[src/rtl/sdram_ref_ctrl.sv]
// sdram_ref_ctrl
// Refresh command sequencer sitting between the refresh timer and the SDRAM
// command pins. On a timer request (once init is done) it waits for the main
// controller to go idle. It then issues PALL followed by REF_CNT AREF
// commands with tRP/tRFC spacing, and finally pulses ref_ack for one cycle.
//
// Ports:
//   clk0       system clock, rising edge
//   reset      asynchronous active-low reset
//   init_done  SDRAM power-up complete; gates acceptance of new requests
//   ref_req    refresh request level from the refresh timer
//   bank_busy  main controller has an access in flight
//   ref_ack    one-cycle refresh-done pulse back to the timer
//   ref_busy   refresh owns the command bus
//   cs_n, ras_n, cas_n, we_n, a10   SDRAM command bits (all registered)
module sdram_ref_ctrl #(
    parameter int T_RP    = 3,
    parameter int T_RFC   = 7,
    parameter int REF_CNT = 2
) (
    input  logic clk0,
    input  logic reset,
    input  logic init_done,
    input  logic ref_req,
    input  logic bank_busy,
    output logic ref_ack,
    output logic ref_busy,
    output logic cs_n,
    output logic ras_n,
    output logic cas_n,
    output logic we_n,
    output logic a10
);

    typedef enum logic [2:0] {
        S_IDLE,
        S_WAIT_IDLE,
        S_PRE,
        S_TRP,
        S_AREF,
        S_TRFC,
        S_ACK,
        S_DONE
    } state_t;

    localparam logic [7:0] TRP_LOAD  = 8'(T_RP - 1);
    localparam logic [7:0] TRFC_LOAD = 8'(T_RFC - 1);
    localparam logic [3:0] REP_LAST  = 4'(REF_CNT);

    // {cs_n, ras_n, cas_n, we_n}
    localparam logic [3:0] CMD_NOP  = 4'b0111;
    localparam logic [3:0] CMD_PALL = 4'b0010;
    localparam logic [3:0] CMD_AREF = 4'b0001;

    state_t     state, state_nxt;
    logic [7:0] wait_cnt, wait_cnt_nxt;
    logic [3:0] rep_cnt, rep_cnt_nxt;
    logic [3:0] cmd_nxt;
    logic       a10_nxt;
    logic       ack_nxt;
    logic       busy_nxt;

    // Wait counter holds the number of NOP cycles still owed before the next
    // command; a value of 1 means this is the last NOP of the gap.
    always_comb begin
        state_nxt    = state;
        wait_cnt_nxt = wait_cnt;
        rep_cnt_nxt  = rep_cnt;
        case (state)
            S_IDLE: begin
                if (ref_req && init_done) state_nxt = S_WAIT_IDLE;
            end
            S_WAIT_IDLE: begin
                if (!bank_busy) state_nxt = S_PRE;
            end
            S_PRE: begin
                wait_cnt_nxt = TRP_LOAD;
                rep_cnt_nxt  = 4'd0;
                state_nxt    = (T_RP == 1) ? S_AREF : S_TRP;
            end
            S_TRP: begin
                wait_cnt_nxt = wait_cnt - 8'd1;
                if (wait_cnt <= 8'd1) state_nxt = S_AREF;
            end
            S_AREF: begin
                rep_cnt_nxt  = rep_cnt + 4'd1;
                wait_cnt_nxt = TRFC_LOAD;
                if (T_RFC == 1)
                    state_nxt = ((rep_cnt + 4'd1) == REP_LAST) ? S_ACK : S_AREF;
                else
                    state_nxt = S_TRFC;
            end
            S_TRFC: begin
                wait_cnt_nxt = wait_cnt - 8'd1;
                if (wait_cnt <= 8'd1)
                    state_nxt = (rep_cnt == REP_LAST) ? S_ACK : S_AREF;
            end
            S_ACK:   state_nxt = S_DONE;
            S_DONE:  state_nxt = S_IDLE;
            default: state_nxt = S_IDLE;
        endcase
    end

    // Outputs are decoded from the next state and registered, so the pins
    // line up exactly with the state that owns them.
    always_comb begin
        cmd_nxt  = CMD_NOP;
        a10_nxt  = 1'b0;
        ack_nxt  = 1'b0;
        busy_nxt = 1'b0;
        case (state_nxt)
            S_WAIT_IDLE, S_TRP, S_TRFC: busy_nxt = 1'b1;
            S_PRE: begin
                busy_nxt = 1'b1;
                cmd_nxt  = CMD_PALL;
                a10_nxt  = 1'b1;
            end
            S_AREF: begin
                busy_nxt = 1'b1;
                cmd_nxt  = CMD_AREF;
            end
            S_ACK: begin
                busy_nxt = 1'b1;
                ack_nxt  = 1'b1;
            end
            default: ;
        endcase
    end

    always_ff @(posedge clk0 or negedge reset) begin
        if (!reset) begin
            state    <= S_IDLE;
            wait_cnt <= 8'd0;
            rep_cnt  <= 4'd0;
            ref_ack  <= 1'b0;
            ref_busy <= 1'b0;
            cs_n     <= 1'b1;
            ras_n    <= 1'b1;
            cas_n    <= 1'b1;
            we_n     <= 1'b1;
            a10      <= 1'b0;
        end else begin
            state    <= state_nxt;
            wait_cnt <= wait_cnt_nxt;
            rep_cnt  <= rep_cnt_nxt;
            ref_ack  <= ack_nxt;
            ref_busy <= busy_nxt;
            {cs_n, ras_n, cas_n, we_n} <= cmd_nxt;
            a10      <= a10_nxt;
        end
    end

endmodule

[config.mk]
export PLATFORM = ihp-sg13g2
export DESIGN_NAME = sdram_ref_ctrl
export DESIGN_NICKNAME = d
export VERILOG_FILES = /design/src/rtl/sdram_ref_ctrl.sv
export SDC_FILE = /design/constraint.sdc
export NUM_CORES = 1
export LEC_CHECK = 0
export ABC_AREA = 1
export BUFFER_PORTS_ARGS = -buffer_cell sg13g2_buf_2
export CAP_MARGIN = 15
export CORE_AREA = 18 18 81 84
export CTS_BUF_LIST = sg13g2_buf_4 sg13g2_buf_8
export DETAILED_ROUTE_END_ITERATION = 12
export DIE_AREA = 0 0 99 102
export GPL_ROUTABILITY_DRIVEN = 0
export PLACE_DENSITY = 0.72
export SYNTH_ARGS = -nofsm -noshare
export SYNTH_HDL_FRONTEND = slang
export SYNTH_SLANG_ARGS = --single-unit
[constraint.sdc]
create_clock -name clk0 -period 1.2 [get_ports clk0]
set_input_delay 0.18 -clock clk0 [delete_from_list [all_inputs] [get_ports clk0]]
set_output_delay 0.18 -clock clk0 [all_outputs]
set_load 0.03 [all_outputs]
[ihp-sg13g2_excerpts/config.mk]
# From ihp-sg13g2/config.mk (excerpt)
# A value set with ?= is a default, which the design's own settings replace.
export DONT_USE_CELLS += \
sg13g2_lgcp_1 \
sg13g2_sighold \
sg13g2_slgcp_1 \
sg13g2_dfrbp_2
export MIN_ROUTING_LAYER    ?= Metal2
export MAX_ROUTING_LAYER    ?= Metal5
[ihp-sg13g2_excerpts/tech.lef]
# From ihp-sg13g2/lef/sg13g2_tech.lef (excerpt)
LAYER Metal2
  TYPE ROUTING ;
  DIRECTION VERTICAL ;
  PITCH 0.48 ;
  WIDTH 0.20 ;
END Metal2
LAYER Metal3
  TYPE ROUTING ;
  DIRECTION HORIZONTAL ;
  PITCH 0.42 ;
  WIDTH 0.20 ;
END Metal3
LAYER Metal4
  TYPE ROUTING ;
  DIRECTION VERTICAL ;
  PITCH 0.48 ;
  WIDTH 0.20 ;
END Metal4
LAYER Metal5
  TYPE ROUTING ;
  DIRECTION HORIZONTAL ;
  PITCH 0.42 ;
  WIDTH 0.20 ;
END Metal5
# From ihp-sg13g2/lef/sg13g2_stdcell.lef (excerpt)
SITE CoreSite
  CLASS CORE ;
  SIZE 0.48 BY 3.78 ;
END CoreSite
[ihp-sg13g2_excerpts/setRC.tcl]
# From ihp-sg13g2/setRC.tcl (excerpt)
# Resistance in kohm and capacitance in pF, per um of wire. Final timing uses extracted values instead.
set_layer_rc -layer Metal2 -resistance 2.53519E-03 -capacitance 1.69121E-04
set_layer_rc -layer Metal3 -resistance 1.54329E-03 -capacitance 1.82832E-04
set_layer_rc -layer Metal4 -resistance 6.31424E-04 -capacitance 1.66454E-04
set_layer_rc -layer Metal5 -resistance 6.84051E-04 -capacitance 8.57431E-05
set_wire_rc -signal -resistance 2.07259E-03 -capacitance 1.73072E-04
set_wire_rc -clock -resistance 2.48603E-03 -capacitance 1.44812E-04
[ihp-sg13g2_excerpts/cells.lib]
/* Excerpt of the cell library that the flow read, with its values unchanged. Cells: for some kinds
   of gate, the type with the most instances after synthesis (run 1). It also covers part of the
   worst setup path after synthesis (run 1). Delay tables are given for some arcs of that path, cut
   to the rows and columns near its slews and loads. Further tables are examples, with their first
   few index points only. Other cells, attributes and tables are omitted. */
/* ihp-sg13g2/lib/sg13g2_stdcell_typ_1p20V_25C.lib */
library (sg13g2_stdcell_typ_1p20V_25C) {
  delay_model : table_lookup;
  capacitive_load_unit (1,pf);
  leakage_power_unit : "1pW";
  time_unit : "1ns";
  voltage_unit : "1V";
  nom_temperature : 25;
  nom_voltage : 1.2;
  operating_conditions (sg13g2_stdcell_typ_1p20V_25C) {
    process : 1;
    temperature : 25;
    voltage : 1.2;
  }
  power_lut_template (POWER_7x7ds1) {
    variable_1 : input_transition_time;
    variable_2 : total_output_net_capacitance;
  }
  lu_table_template (TIMING_DELAY_7x7ds1) {
    variable_1 : input_net_transition;
    variable_2 : total_output_net_capacitance;
  }
  power_lut_template (passive_POWER_7x1ds1) {
    variable_1 : input_transition_time;
  }
  cell (sg13g2_dfrbpq_1) {
    area : 48.9888;
    cell_leakage_power : 510.516;
    pin (Q) {
      direction : "output";
      function : "IQ";
      timing () {
        related_pin : "CLK";
        timing_sense : non_unate;
        timing_type : rising_edge;
        cell_rise (TIMING_DELAY_7x7ds1) {
          index_1 ("0.0186, 0.0966");
          index_2 ("0.001, 0.0234, 0.039");
          values ( \
            "0.156312, 0.221556, 0.264872", \
            "0.193883, 0.259702, 0.303134" \
          );
        }
      }
    }
    pin (CLK) {
      direction : "input";
      capacitance : 0.00276968;
      internal_power () {
        rise_power (passive_POWER_7x1ds1) {
          index_1 ("0.0186, 0.0966, 0.174");
          values ( \
            "0.0110468, 0.0106605, 0.0106869" \
          );
        }
      }
    }
    pin (D) {
      direction : "input";
      capacitance : 0.00141962;
    }
    pin (RESET_B) {
      direction : "input";
      capacitance : 0.00508666;
    }
    ff (IQ,IQN) {
      clear : "RESET_B'";
      clocked_on : "CLK";
      next_state : "D";
    }
  }
  cell (sg13g2_inv_4) {
    area : 10.8864;
    pin (Y) {
      direction : "output";
      function : "!(A)";
      timing () {
        related_pin : "A";
        timing_sense : negative_unate;
        timing_type : combinational;
        cell_fall (TIMING_DELAY_7x7ds1) {
          index_1 ("0.0186, 0.0966, 0.174");
          index_2 ("0.001, 0.0936, 0.156");
          values ( \
            "0.0162646, 0.0721143, 0.106943", \
            "0.0319803, 0.117677, 0.155566", \
            "0.0399339, 0.151627, 0.196367" \
          );
        }
      }
    }
    pin (A) {
      direction : "input";
      capacitance : 0.0112211;
    }
  }
  cell (sg13g2_nand2_1) {
    area : 7.2576;
    cell_leakage_power : 81.2456;
    pin (Y) {
      direction : "output";
      function : "!(A*B)";
      internal_power () {
        related_pin : "B";
        rise_power (POWER_7x7ds1) {
          index_1 ("0.0186, 0.0966");
          index_2 ("0.001, 0.0234, 0.039");
          values ( \
            "0.00191815, 0.00206323, 0.00203896", \
            "0.00176814, 0.00192937, 0.00193448" \
          );
        }
      }
    }
    pin (A) {
      direction : "input";
      capacitance : 0.00288593;
    }
    pin (B) {
      direction : "input";
      capacitance : 0.00297812;
    }
  }
  cell (sg13g2_nand2b_1) {
    area : 9.072;
    pin (Y) {
      direction : "output";
      function : "!(!A_N*B)";
      timing () {
        related_pin : "B";
        timing_sense : negative_unate;
        timing_type : combinational;
        cell_fall (TIMING_DELAY_7x7ds1) {
          index_1 ("0.0186, 0.0966");
          index_2 ("0.001, 0.0234");
          values ( \
            "0.0378554, 0.132506", \
            "0.0611691, 0.167966" \
          );
        }
      }
    }
    pin (A_N) {
      direction : "input";
      capacitance : 0.00224218;
    }
    pin (B) {
      direction : "input";
      capacitance : 0.00302537;
    }
  }
  cell (sg13g2_nor2_1) {
    area : 7.2576;
    cell_leakage_power : 82.9235;
    pin (Y) {
      direction : "output";
      function : "!(A+B)";
    }
    pin (A) {
      direction : "input";
      capacitance : 0.00304068;
    }
    pin (B) {
      direction : "input";
      capacitance : 0.00291906;
    }
  }
  cell (sg13g2_nor2_2) {
    area : 10.8864;
    pin (Y) {
      direction : "output";
      function : "!(A+B)";
      timing () {
        related_pin : "B";
        timing_sense : negative_unate;
        timing_type : combinational;
        cell_rise (TIMING_DELAY_7x7ds1) {
          index_1 ("0.0186, 0.0966");
          index_2 ("0.001, 0.0234, 0.039");
          values ( \
            "0.0310609, 0.0993172, 0.144975", \
            "0.0515849, 0.133242, 0.179925" \
          );
        }
      }
    }
    pin (A) {
      direction : "input";
      capacitance : 0.00580332;
    }
    pin (B) {
      direction : "input";
      capacitance : 0.00560432;
    }
  }
  cell (sg13g2_o21ai_1) {
    area : 9.072;
    pin (Y) {
      direction : "output";
      function : "!((A1+A2)*B1)";
      timing () {
        related_pin : "A2";
        timing_sense : negative_unate;
        timing_type : combinational;
        cell_rise (TIMING_DELAY_7x7ds1) {
          index_1 ("0.0186, 0.0966");
          index_2 ("0.001, 0.0234, 0.039");
          values ( \
            "0.0584838, 0.216364, 0.323736", \
            "0.0878974, 0.251992, 0.359716" \
          );
        }
      }
    }
    pin (A1) {
      direction : "input";
      capacitance : 0.00337155;
    }
    pin (A2) {
      direction : "input";
      capacitance : 0.0033406;
    }
    pin (B1) {
      direction : "input";
      capacitance : 0.00320963;
    }
  }
}
---- Cells and area after synthesis (run 1), for the excerpt's cell types ----
cells by type
  cell                           count  total area (um2)
  nand2_1                        24     174.2
  dfrbpq_1                       22     1,077.8
  nor2_1                         12     87.1
  nor2_2                         8      87.1
  o21ai_1                        7      63.5
  inv_4                          3      32.7
  nand2b_1                       3      27.2
  types not in the excerpt (13)  45     406.4
  total                          124    1,955.9

---- Cell delays on the worst setup path before layout (run 1) ----
Ideal clock, no wire load.
launch
  path type ............................... reg2reg
  launch clock arrival .................... 0.0000 ns
arc by arc
  cell      timing arc  edges         input transition (ns)  output load (pF)  cell delay (ns)
  dfrbpq_1  CLK -> Q    rise -> rise  0.0000                 0.0205            0.2041
  inv_4     A -> Y      rise -> fall  0.0921                 0.0173            0.0458
  nor2_2    B -> Y      fall -> rise  0.0316                 0.0055            0.0487
  nand2b_2  A_N -> Y    rise -> rise  0.0463                 0.0264            0.1200
  inv_4     A -> Y      rise -> fall  0.0710                 0.0201            0.0425
  nor2_2    B -> Y      fall -> rise  0.0302                 0.0291            0.1212
  inv_4     A -> Y      rise -> fall  0.1382                 0.0117            0.0478
  o21ai_1   A2 -> Y     fall -> rise  0.0338                 0.0031            0.0794
  nand2b_1  B -> Y      rise -> fall  0.0700                 0.0014            0.0552
at the end point
  arrival ................................. 0.7647 ns
  data required time ...................... 1.0789 ns
  path slack .............................. 0.3142 ns

==> results.tsv, run 1 <==
stage	metric	value	unit
outcome	status	completed	
setup_path	cp-start-kind	register	
sta	grt_setup_unrepaired	false	
sta	min_period	992.7	ps
placed_design	place_ws	200.9	ps
placed_design	port-buffer-count	11	
global_route	grt_usage	4.526	%
die	die_h	102	um
routing	via_per_inst	5.786	
synthesis	ys_ff_latch	22	
routing	ant_nets	0	
sta	layout_setup_ws	207.3	ps
sta	worst_pin_slew	224.1	ps
finish	final_layout_size_suffix_gt1_share	23.45	%
die	die_w	99	um
clocking	clk_latency	190	ps
sta	slew_violations	0	
clocking	cts_made_buffers	5	
global_route	gr-total-overflow	0	
synthesis	netlist-cell-type-count	20	
placed_design	dp_hpwl	2.115	mm
job	drv_cap	0	
routing	drtPass1Iterations	4	
setup_path	crit_path_end_kind	register	
die	num_rows	17	
setup_path	critPathKind	register to register	
sta	finalSetupViolations	0	
clocking	cts_buffer_depth	2	
finish	largest_register_ffs	8	
setup_path	startpoint	state[1]	
global_route	grt_pass1_vias	850	
sta	whs	215.6	ps
clocking	cts-root-buf	buf_4	
routing	drt_wl_total	2.840	mm
clocking	cts_tree	done	
finish	n_antenna_cell	0	
sta	relSlewSlack	91.06	%
setup_path	crit_chain	inv_4 -> nor2_2 -> nand2b_2 -> inv_4 -> nor2_2 -> inv_4 -> o21ai_1 -> nand2b_1	
setup_path	required	1280	ps
setup_path	path_common_cell	inv_4	
setup_path	critPathCapture	rep_cnt[3]	
power_and_ir_drop	power	2.618	mW
setup_path	critPathBufInv	3	
synthesis	syn_area_per_cell	15.77	um^2
global_route	antenna_found_initial	0	
clocking	path_clk_slew	40	ps
clocking	cts_sinks	22	
setup_path	rr_startpoint	state[1]	
synthesis	synth_area	1956	um^2
sta	hold_viol_final	0	
clocking	h-tree-depth	2	
die	io_pins	12	
routing	avgRoutedWirePerCell	19.59	um
sta	finalCritPeriodShare	82.72	%
setup_path	critPathMaxFanout	7	
synthesis	ys_warn_count	1	
setup_path	worst_ep_arrival_time	1070	ps
clocking	postCtsSetupBuffers	0	
sta	tns	0	ps
global_route	grt_max_degree	9	
synthesis	ys_seq_area_share	55.10	%
synthesis	syn-num-nets	129	
die	core	4010	um^2
hold_path	hold_path.class	input port to register	
power_and_ir_drop	p_per_area	1212	nW/um^2
finish	regMostFlops	wait_cnt	
power_and_ir_drop	p_leak	121.9	nW
setup_path	cp_num_cells	8	
setup_path	slowest_delay	240	ps
finish	final_util	53.89	%
clocking	cts_resized	0	
setup_path	critPathSlowestCell	dfrbpq_1	
die	taps	0	
finish	largest_registers	wait_cnt (8), rep_cnt (4), state (3)	
routing	drtIter0Drc	62	
power_and_ir_drop	worst_ir_drop_vdd	12.25	mV
sta	fmax	1007	MHz
die	dieArea	10100	um^2
die	start_util	48.78	%
setup_path	critPathTopFamily	simple AND/OR/NAND/NOR gates	
sta	drv_fanout	0	
routing	vias	839	
synthesis	syn_inst	124	
global_route	grt_pass1_wl	4.896	mm
setup_path	r2r_slack	210	ps
setup_path	ff2ff_path_depth	8	
clocking	ctsHoldBuffers	0	
setup_path	reg2reg_to	rep_cnt[3]	
finish	final_nets	150	
routing	drc	0	
finish	syn_to_final_growth	10.48	%
sta	skew	4.733	ps
==> stage by stage <==
step,cells,area (um^2)
2_1_floorplan,124,1956
3_3_place_gp,138,2077
3_5_place_dp,138,2077
4_1_cts,145,2161
5_1_grt,145,2161
6_report,145,2161
==> placed cells by master, fill, tap and decap left out, drive strengths merged <==
cell type,count
dfrbpq,22
buf,19
xnor2,2
nand2b,5
nand3b,1
nor2,20
nor2b,4
nor3,4
inv,17
nand2,27
a21oi,9
tiehi,1
a21o,2
nand3,5
o21ai,7
==> tightest hold or removal path, cell delays in order <==
cell and delay, ps:
buf_2 60, nor2_1 40, nand2_1 50, nand2_1 50
==> where the power goes <==
group	switching [mW]	internal (mW)
sequential	0.119	1.32
combinational	0.516	0.337
clock	0.164	0.159
==> worst min path at each step <==
stage / cells after the start / endpoint / start / slack [ps]
CTS: 4 / ras_n / bank_busy / 220
finish: 4 / ras_n / bank_busy / 220
detailed placement: 2 / wait_cnt[7] / wait_cnt[7] / 300
global route: 1 / ref_ack / reset / 230
floorplan: 0 / a10 / reset / 280
global placement: 2 / wait_cnt[7] / wait_cnt[7] / 300
==> routing by layer <==
layer | GRT usage (%) | vias up | wire (um)
Metal1 | - | 451 | -
Metal2 | 12.13 | 364 | 1670
Metal3 | 6.540 | 24 | 1091
Metal4 | 0 | 0 | 78
Metal5 | 0 | - | 0
==> cell families after synthesis <==
logic type	count (synthesis)	share of synthesized area, %
simple gates	66	29.22
buf+inv	15	5.102
other cells	1	0.3711
flops	22	55.10
xor+xnor	2	1.484
compound gates	18	8.720
==> cell usage after synthesis (all sizes together) <==
cell type	count	area share, %
nand2	27	11
dfrbpq	22	55
nor2	20	8.9
inv	15	5.1
a21oi	9	4.2
o21ai	7	3.2
nand2b	5	2.9
nand3	5	2.3
nor2b	4	2.0
nor3	4	1.9
a21o	2	1.3
xnor2	2	1.5
nand3b	1	0.65
tiehi	1	0.37
==> cell type report <==
cell class                      count  area [um^2]
Fill cell                         240         1849
Sequential cell                    22         1078
Multi-Input combinational cell     86        771.1
Timing Repair Buffer               14        121.6
Inverter                           15        99.79
Clock buffer                        5        72.58
Clock inverter                      2        10.89
Tie cell                            1        7.258
Note: power is estimated with default switching activity, not from simulation.
==> run 2: changes to the inputs <==
Settings changed: PLACE_DENSITY 0.72 to 0.74.
Clock period 1.2 ns to 0.8 ns, I/O delays scaled along.
==> run 2 against run 1 <==
  * The flow now finishes with violations (negative setup slack)
  * Critical path depth is 1 higher
  * Hold slack worse by 42 ps
  * Maximum frequency grew 8.0%
  * Flip-flop and latch count unchanged
  * Via count rose by 14%
  * Final cell count grew 28%
  * Total power is 76% higher
  * Die area unchanged
  * Clock-buffer cell count is the same
  * Combinational power is 130% higher
  * Critical path type unchanged
  * Critical endpoint is now ras_n
  * Largest cell class unchanged
==> results.tsv, run 2 (synthesis gave the netlist of run 1 again) <==
stage	metric	value	unit	change
sta	tns	-1234	ps	-1234 ps
sta	relSlewSlack	94.44	%	+3.4 points
setup_path	worst_ep_arrival_time	990	ps	-80 ps
clocking	clk_latency	190	ps	about the same
routing	route.metal3.wl	1.167	mm	+7.0%
hold_path	hold_path.class	input port to asynchronous set/reset pin		
finish	final_util	64.21	%	+10 points
placed_design	place_ws	-104.9	ps	-305.7 ps
job	drv_cap	0		unchanged
routing	via_per_inst	5.151		-11%
finish	mostFrequentLayoutCell	buf_1		
power_and_ir_drop	p_per_area	1790	nW/um^2	+48%
outcome	failed_checks	negative setup slack		
clocking	cts_buffer_depth	2		unchanged
die	start_util	48.78	%	unchanged
die	core	4010	um^2	unchanged
setup_path	rr_startpoint	wait_cnt[5]		
clocking	cts_made_buffers	5		unchanged
finish	regMostFlops	wait_cnt		
finish	final_layout_size_suffix_gt1_share	32.26	%	+8.8 points
routing	vias	958		+14%
routing	ant_nets	0		unchanged
sta	layout_setup_ws	-119.2	ps	-326.5 ps
setup_path	crit_path_end_kind	register		
routing	drtIter0Drc	50		-19%
routing	drc	0		unchanged
sta	whs	173.7	ps	-41.93 ps
global_route	grt_util_metal3	7.061	%	+0.52 points
routing	drtPass1Iterations	4		unchanged
clocking	path_clk_slew	40	ps	about the same
setup_path	startpoint	wait_cnt[5]		
die	num_rows	17		unchanged
die	taps	0		unchanged
routing	wirelength_metal2	2.068	mm	+24%
finish	syn_to_final_growth	31.63	%	
global_route	metal2_usage	14.06	%	+1.9 points
routing	routed-wl-metal4	89	um	+14%
finish	n_antenna_cell	0		unchanged
sta	grt_setup_unrepaired	true		
finish	finalNonFillerCells	186		+28%
routing	drt_wl_total	3.324	mm	+17%
global_route	antenna_found_initial	0		unchanged
sta	hold_viol_final	0		unchanged
finish	largest_register_ffs	8		unchanged
global_route	grt_most_used_layer	Metal2		
die	io_pins	12		unchanged
sta	worst_pin_slew	139.3	ps	-84.76 ps
global_route	gr-total-overflow	0		unchanged
clocking	h-tree-depth	2		unchanged
clocking	cts_tree	done		
die	die_w	99	um	unchanged
placed_design	place_inst	172		+25%
global_route	grt_usage	5.100	%	+0.57 points
global_route	grt_pass1_vias	951		+12%
power_and_ir_drop	worst_ir_drop_vdd	19.63	mV	+60%
setup_path	cp-start-kind	register		
sta	drv_fanout	0		unchanged
clocking	ctsHoldBuffers	0		unchanged
placed_design	dp_hpwl	2.467	mm	+17%
sta	finalSetupViolations	17		+17
global_route	grt_max_degree	9		unchanged
die	dieArea	10100	um^2	unchanged
sta	slew_violations	0		unchanged
clocking	cts-root-buf	buf_4		
finish	mostFrequentLayoutCells	buf_1 (38), dfrbpq_1 (18), nand2_1 (14), inv_1 (14), buf_2 (14)		
outcome	status	finished with violations		
sta	min_period	919.2	ps	-73.51 ps
clocking	cts_sinks	22		unchanged
sta	skew	6.304	ps	+1.571 ps
finish	largest_registers	wait_cnt (8), rep_cnt (4), state (3)		
sta	fmax	1088	MHz	+8.0%
finish	final_nets	190		+27%
placed_design	port-buffer-count	11		unchanged
sta	finalCritPeriodShare	114.9	%	+32 points
setup_path	critPathMaxFanout	4		-3
power_and_ir_drop	p_leak	102.7	nW	-16%
global_route	use_metal4	0	%	unchanged
die	die_h	102	um	unchanged
routing	avgRoutedWirePerCell	17.87	um	-8.8%
global_route	grt_pass1_wl	5.479	mm	+12%
setup_path	required	870	ps	-410 ps
setup_path	critPathKind	register to register		
[run 2: changes by cell type in the layout (fill, tap and decap cells not counted), sizes merged]
cell,before,now
inv,17,18
buf,19,59
[run 2: area by class of cell]
cell class	instances	area, um^2
clock inverter	3	16.33
timing repair buffer	54	450.0
tie	1	7.258
clock buffer	5	72.58
fill	215	1435
multi-input combinational	86	843.7
inverter	15	99.79
sequential	22	1085
[run 2: metrics by stage]
stage	total power [mW]	area, um^2
2_1_floorplan	3.166	1961
3_3_place_gp	3.731	2335
3_5_place_dp	3.795	2335
4_1_cts	4.486	2500
5_1_grt	4.932	2575
6_report	4.610	2575
[run 2: power by group]
part	switching, mW	internal, mW
clock	0.243	0.242
sequential	0.142	2.00
combinational	1.06	0.924
[run 2: metal layers]
layer	vias up	part of all wire, %
Metal2	411	62
Metal1	532	-
Metal3	15	35
Metal4	0	2.7
Metal5	-	0
[run 2: worst paths after layout]
kind / endpoint / slack (ps) / depth (start not counted)
worst max-delay path: ras_n / -120 / 9
worst min-delay path: state[2] / 170 / 1
worst max register to register: ras_n / -120 / 9
worst min register to register: wait_cnt[1] / 330 / 2
max in group asynchronous: wait_cnt[0] / 420 / 2
min in group clk0: we_n / 210 / 5
[run 2: what timing repair did]
| item | CTS | global route |
|---|---|---|
| resized for setup | 12 | 13 |
| setup buffers | 3 | 6 |
| endpoints found under the setup margin | 18 | 18 |
| pin swaps | 6 | 10 |
[run 2: critical path: stages (launching register included)]
cell and delay [ps]:
dfrbpq_1 200, nor2_2 80, nand2_2 70, nor2_2 120, nand2_2 70, nand2_2 40, nor2_2 40, nor2_2 90
nand2_2 60, nand2_1 40
==> run 3: changes to the inputs <==
Settings changed: PLACE_DENSITY 0.74 to 0.72.
Clock period 0.8 ns to 1 ns, I/O delays scaled along.
==> run 3 against run 2 <==
  * Critical path depth fell by 1
  * The flow now finishes without violations
  * Clock skew fell by 2.1 ps
  * Non-clock buffer count fell by 32
  * Utilization fell by 8.0 points
  * Wire length fell by 9.7%
  * Flip-flop and latch count did not move
  * Final area fell by 12%
  * Global-route usage fell by 0.70 points
  * Clock power fell by 22%
  * Final cell count fell by 18%
  * Highest routed layer unchanged
  * Total power fell by 28%
  * Clock-buffer cell count did not move
==> results.tsv, run 3 (synthesis gave the netlist of run 1 again) <==
stage	metric	value	unit	change
outcome	status	completed		
sta	grt_setup_unrepaired	true		
routing	via_per_inst	5.582		+8.4%
power_and_ir_drop	switching_share	30.91	%	-0.34 points
die	start_util	48.78	%	unchanged
setup_path	r2r_slack	40	ps	+160 ps
finish	n_antenna_cell	0		unchanged
clocking	cts-root-buf	buf_4		
clocking	path_clk_slew	40	ps	about the same
global_route	grt_pass1_wl	4.824	mm	-12%
sta	finalCritPeriodShare	96.30	%	-19 points
clocking	clk_latency	190	ps	about the same
die	die_w	99	um	unchanged
finish	syn_to_final_growth	15.21	%	
die	core	4010	um^2	unchanged
sta	fmax	1038	MHz	-4.6%
placed_design	dp_hpwl	2.200	mm	-11%
finish	mostFrequentLayoutCell	nand2_1		
placed_design	port-buffer-count	11		unchanged
die	dieArea	10100	um^2	unchanged
finish	largest_registers	wait_cnt (8), rep_cnt (4), state (3)		
routing	ant_nets	0		unchanged
setup_path	slowest_delay	220	ps	+20 ps
sta	relSlewSlack	94.81	%	+0.36 points
routing	drtPass1Iterations	4		unchanged
setup_path	required	1070	ps	+200 ps
die	num_rows	17		unchanged
finish	fill_cells	224		+4.2%
global_route	grt_usage	4.401	%	-0.70 points
global_route	grt_pass1_vias	887		-6.7%
setup_path	cp-start-kind	register		
routing	drt_wl_total	3.001	mm	-9.7%
finish	final_layout_size_suffix_gt1_share	29.41	%	-2.8 points
setup_path	worst_ep_arrival_time	1040	ps	+50 ps
setup_path	crit_path_end_kind	register		
setup_path	critPathKind	register to register		
power_and_ir_drop	p_comb_share	35.5	%	-7.5 points
job	drv_cap	0		unchanged
power_and_ir_drop	p_int	2.277	mW	-28%
sta	skew	4.189	ps	-2.115 ps
routing	avgRoutedWirePerCell	19.61	um	+9.8%
clocking	cts_tree	done		
setup_path	critPathSlowestCell	dfrbpq_2		
power_and_ir_drop	power	3.296	mW	-28%
sta	drv_fanout	0		unchanged
die	die_h	102	um	unchanged
sta	min_period	963.0	ps	+43.87 ps
sta	whs	183.0	ps	+9.334 ps
clocking	cts_sinks	22		unchanged
global_route	gr-total-overflow	0		unchanged
sta	slew_violations	0		unchanged
clocking	cts_buffer_depth	2		unchanged
sta	layout_setup_ws	36.96	ps	+156.1 ps
setup_path	crit_chain	inv_4 -> nor2_2 -> nand2b_2 -> nand2b_2 -> nor2_2 -> nand2b_1 -> nand2_1 -> a21oi_2		
power_and_ir_drop	pwr-share-clk	11.5	%	+1.0 points
power_and_ir_drop	worst_ir_drop_vdd	9.355	mV	-52%
routing	vias	854		-11%
setup_path	critPathMaxFanout	5		+1
die	taps	0		unchanged
routing	drtIter0Drc	64		+28%
routing	drc	0		unchanged
power_and_ir_drop	p_leak	120.1	nW	+17%
finish	largest_register_ffs	8		unchanged
power_and_ir_drop	seqPwrFrac	53.0	%	+6.5 points
clocking	cts_made_buffers	5		unchanged
die	io_pins	12		unchanged
sta	worst_pin_slew	130.2	ps	-9.104 ps
finish	mostFrequentLayoutCells	nand2_1 (22), dfrbpq_1 (19), buf_2 (14)		
power_and_ir_drop	p_per_area	1463	nW/um^2	-18%
global_route	antenna_found_initial	0		unchanged
sta	tns	0	ps	+1234 ps
hold_path	hold_path.class	input port to register		
finish	final_nets	158		-17%
global_route	grt_max_degree	9		unchanged
clocking	h-tree-depth	2		unchanged
sta	hold_viol_final	0		unchanged
power_and_ir_drop	power.switching	1.019	mW	-29%
sta	finalSetupViolations	0		-17
placed_design	place_ws	28.78	ps	+133.7 ps
finish	regMostFlops	wait_cnt		
[run 3: layout make-up]
cell class,count,area [um^2],share of cell area [%]
Sequential cell,22,1083,48.07
Multi-Input combinational cell,86,794.7,35.27
Timing Repair Buffer,22,185.1,8.213
Inverter,15,99.79,4.428
Clock buffer,5,72.58,3.221
Clock inverter,2,10.89,0.4831
Tie cell,1,7.258,0.3221
[run 3: worst paths after layout]
path | startpoint | to | cells after the start
max in group asynchronous | reset | wait_cnt[3] | 2
max | state[1] | wait_cnt[6] | 8
min in group asynchronous | reset | cas_n | 1
max reg2reg | state[1] | wait_cnt[6] | 8
min reg2reg | wait_cnt[7] | wait_cnt[7] | 2
min | bank_busy | ras_n | 4
[run 3: per-layer routing]
layer   wire length (um)  GRT usage [%]
Metal5                 0              0
Metal4                55              0
Metal3              1146          6.986
Metal2              1798          11.00
[run 3: through the flow]
step | util (%) | instance area, um^2 | std cells
2_1_floorplan | - | 1956 | 124
3_3_place_gp | 52.44 | 2103 | 141
3_5_place_dp | 52.44 | 2103 | 141
4_1_cts | 54.52 | 2186 | 148
5_1_grt | 56.20 | 2253 | 153
6_report | 56.20 | 2253 | 153
[run 3: worst max-delay path, delay by kind of cell, from the launching register on]
family | cells | cell delay (ps)
AND/OR/NAND/NOR | 6 | 540
flip-flops | 1 | 220
AO/OA/AOI/OAI | 1 | 50
buffers and inverters | 1 | 40
[run 3: power groups by stage]
stage	combinational, mW	clock (mW)	sequential [mW]
after global routing	1.32	0.433	1.77
after floorplan	0.766	0	1.75
after detailed placement	1.05	0	1.75
after CTS	1.06	0.390	1.73
after global placement	1.03	0	1.74
final	1.17	0.378	1.75
[run 3: what timing repair did]
action,in CTS,in global routing
endpoints found under the setup margin,0,12
hold buffers,0,0
setup buffers,0,5
endpoints found under the hold margin,0,0
gates resized for setup,0,9
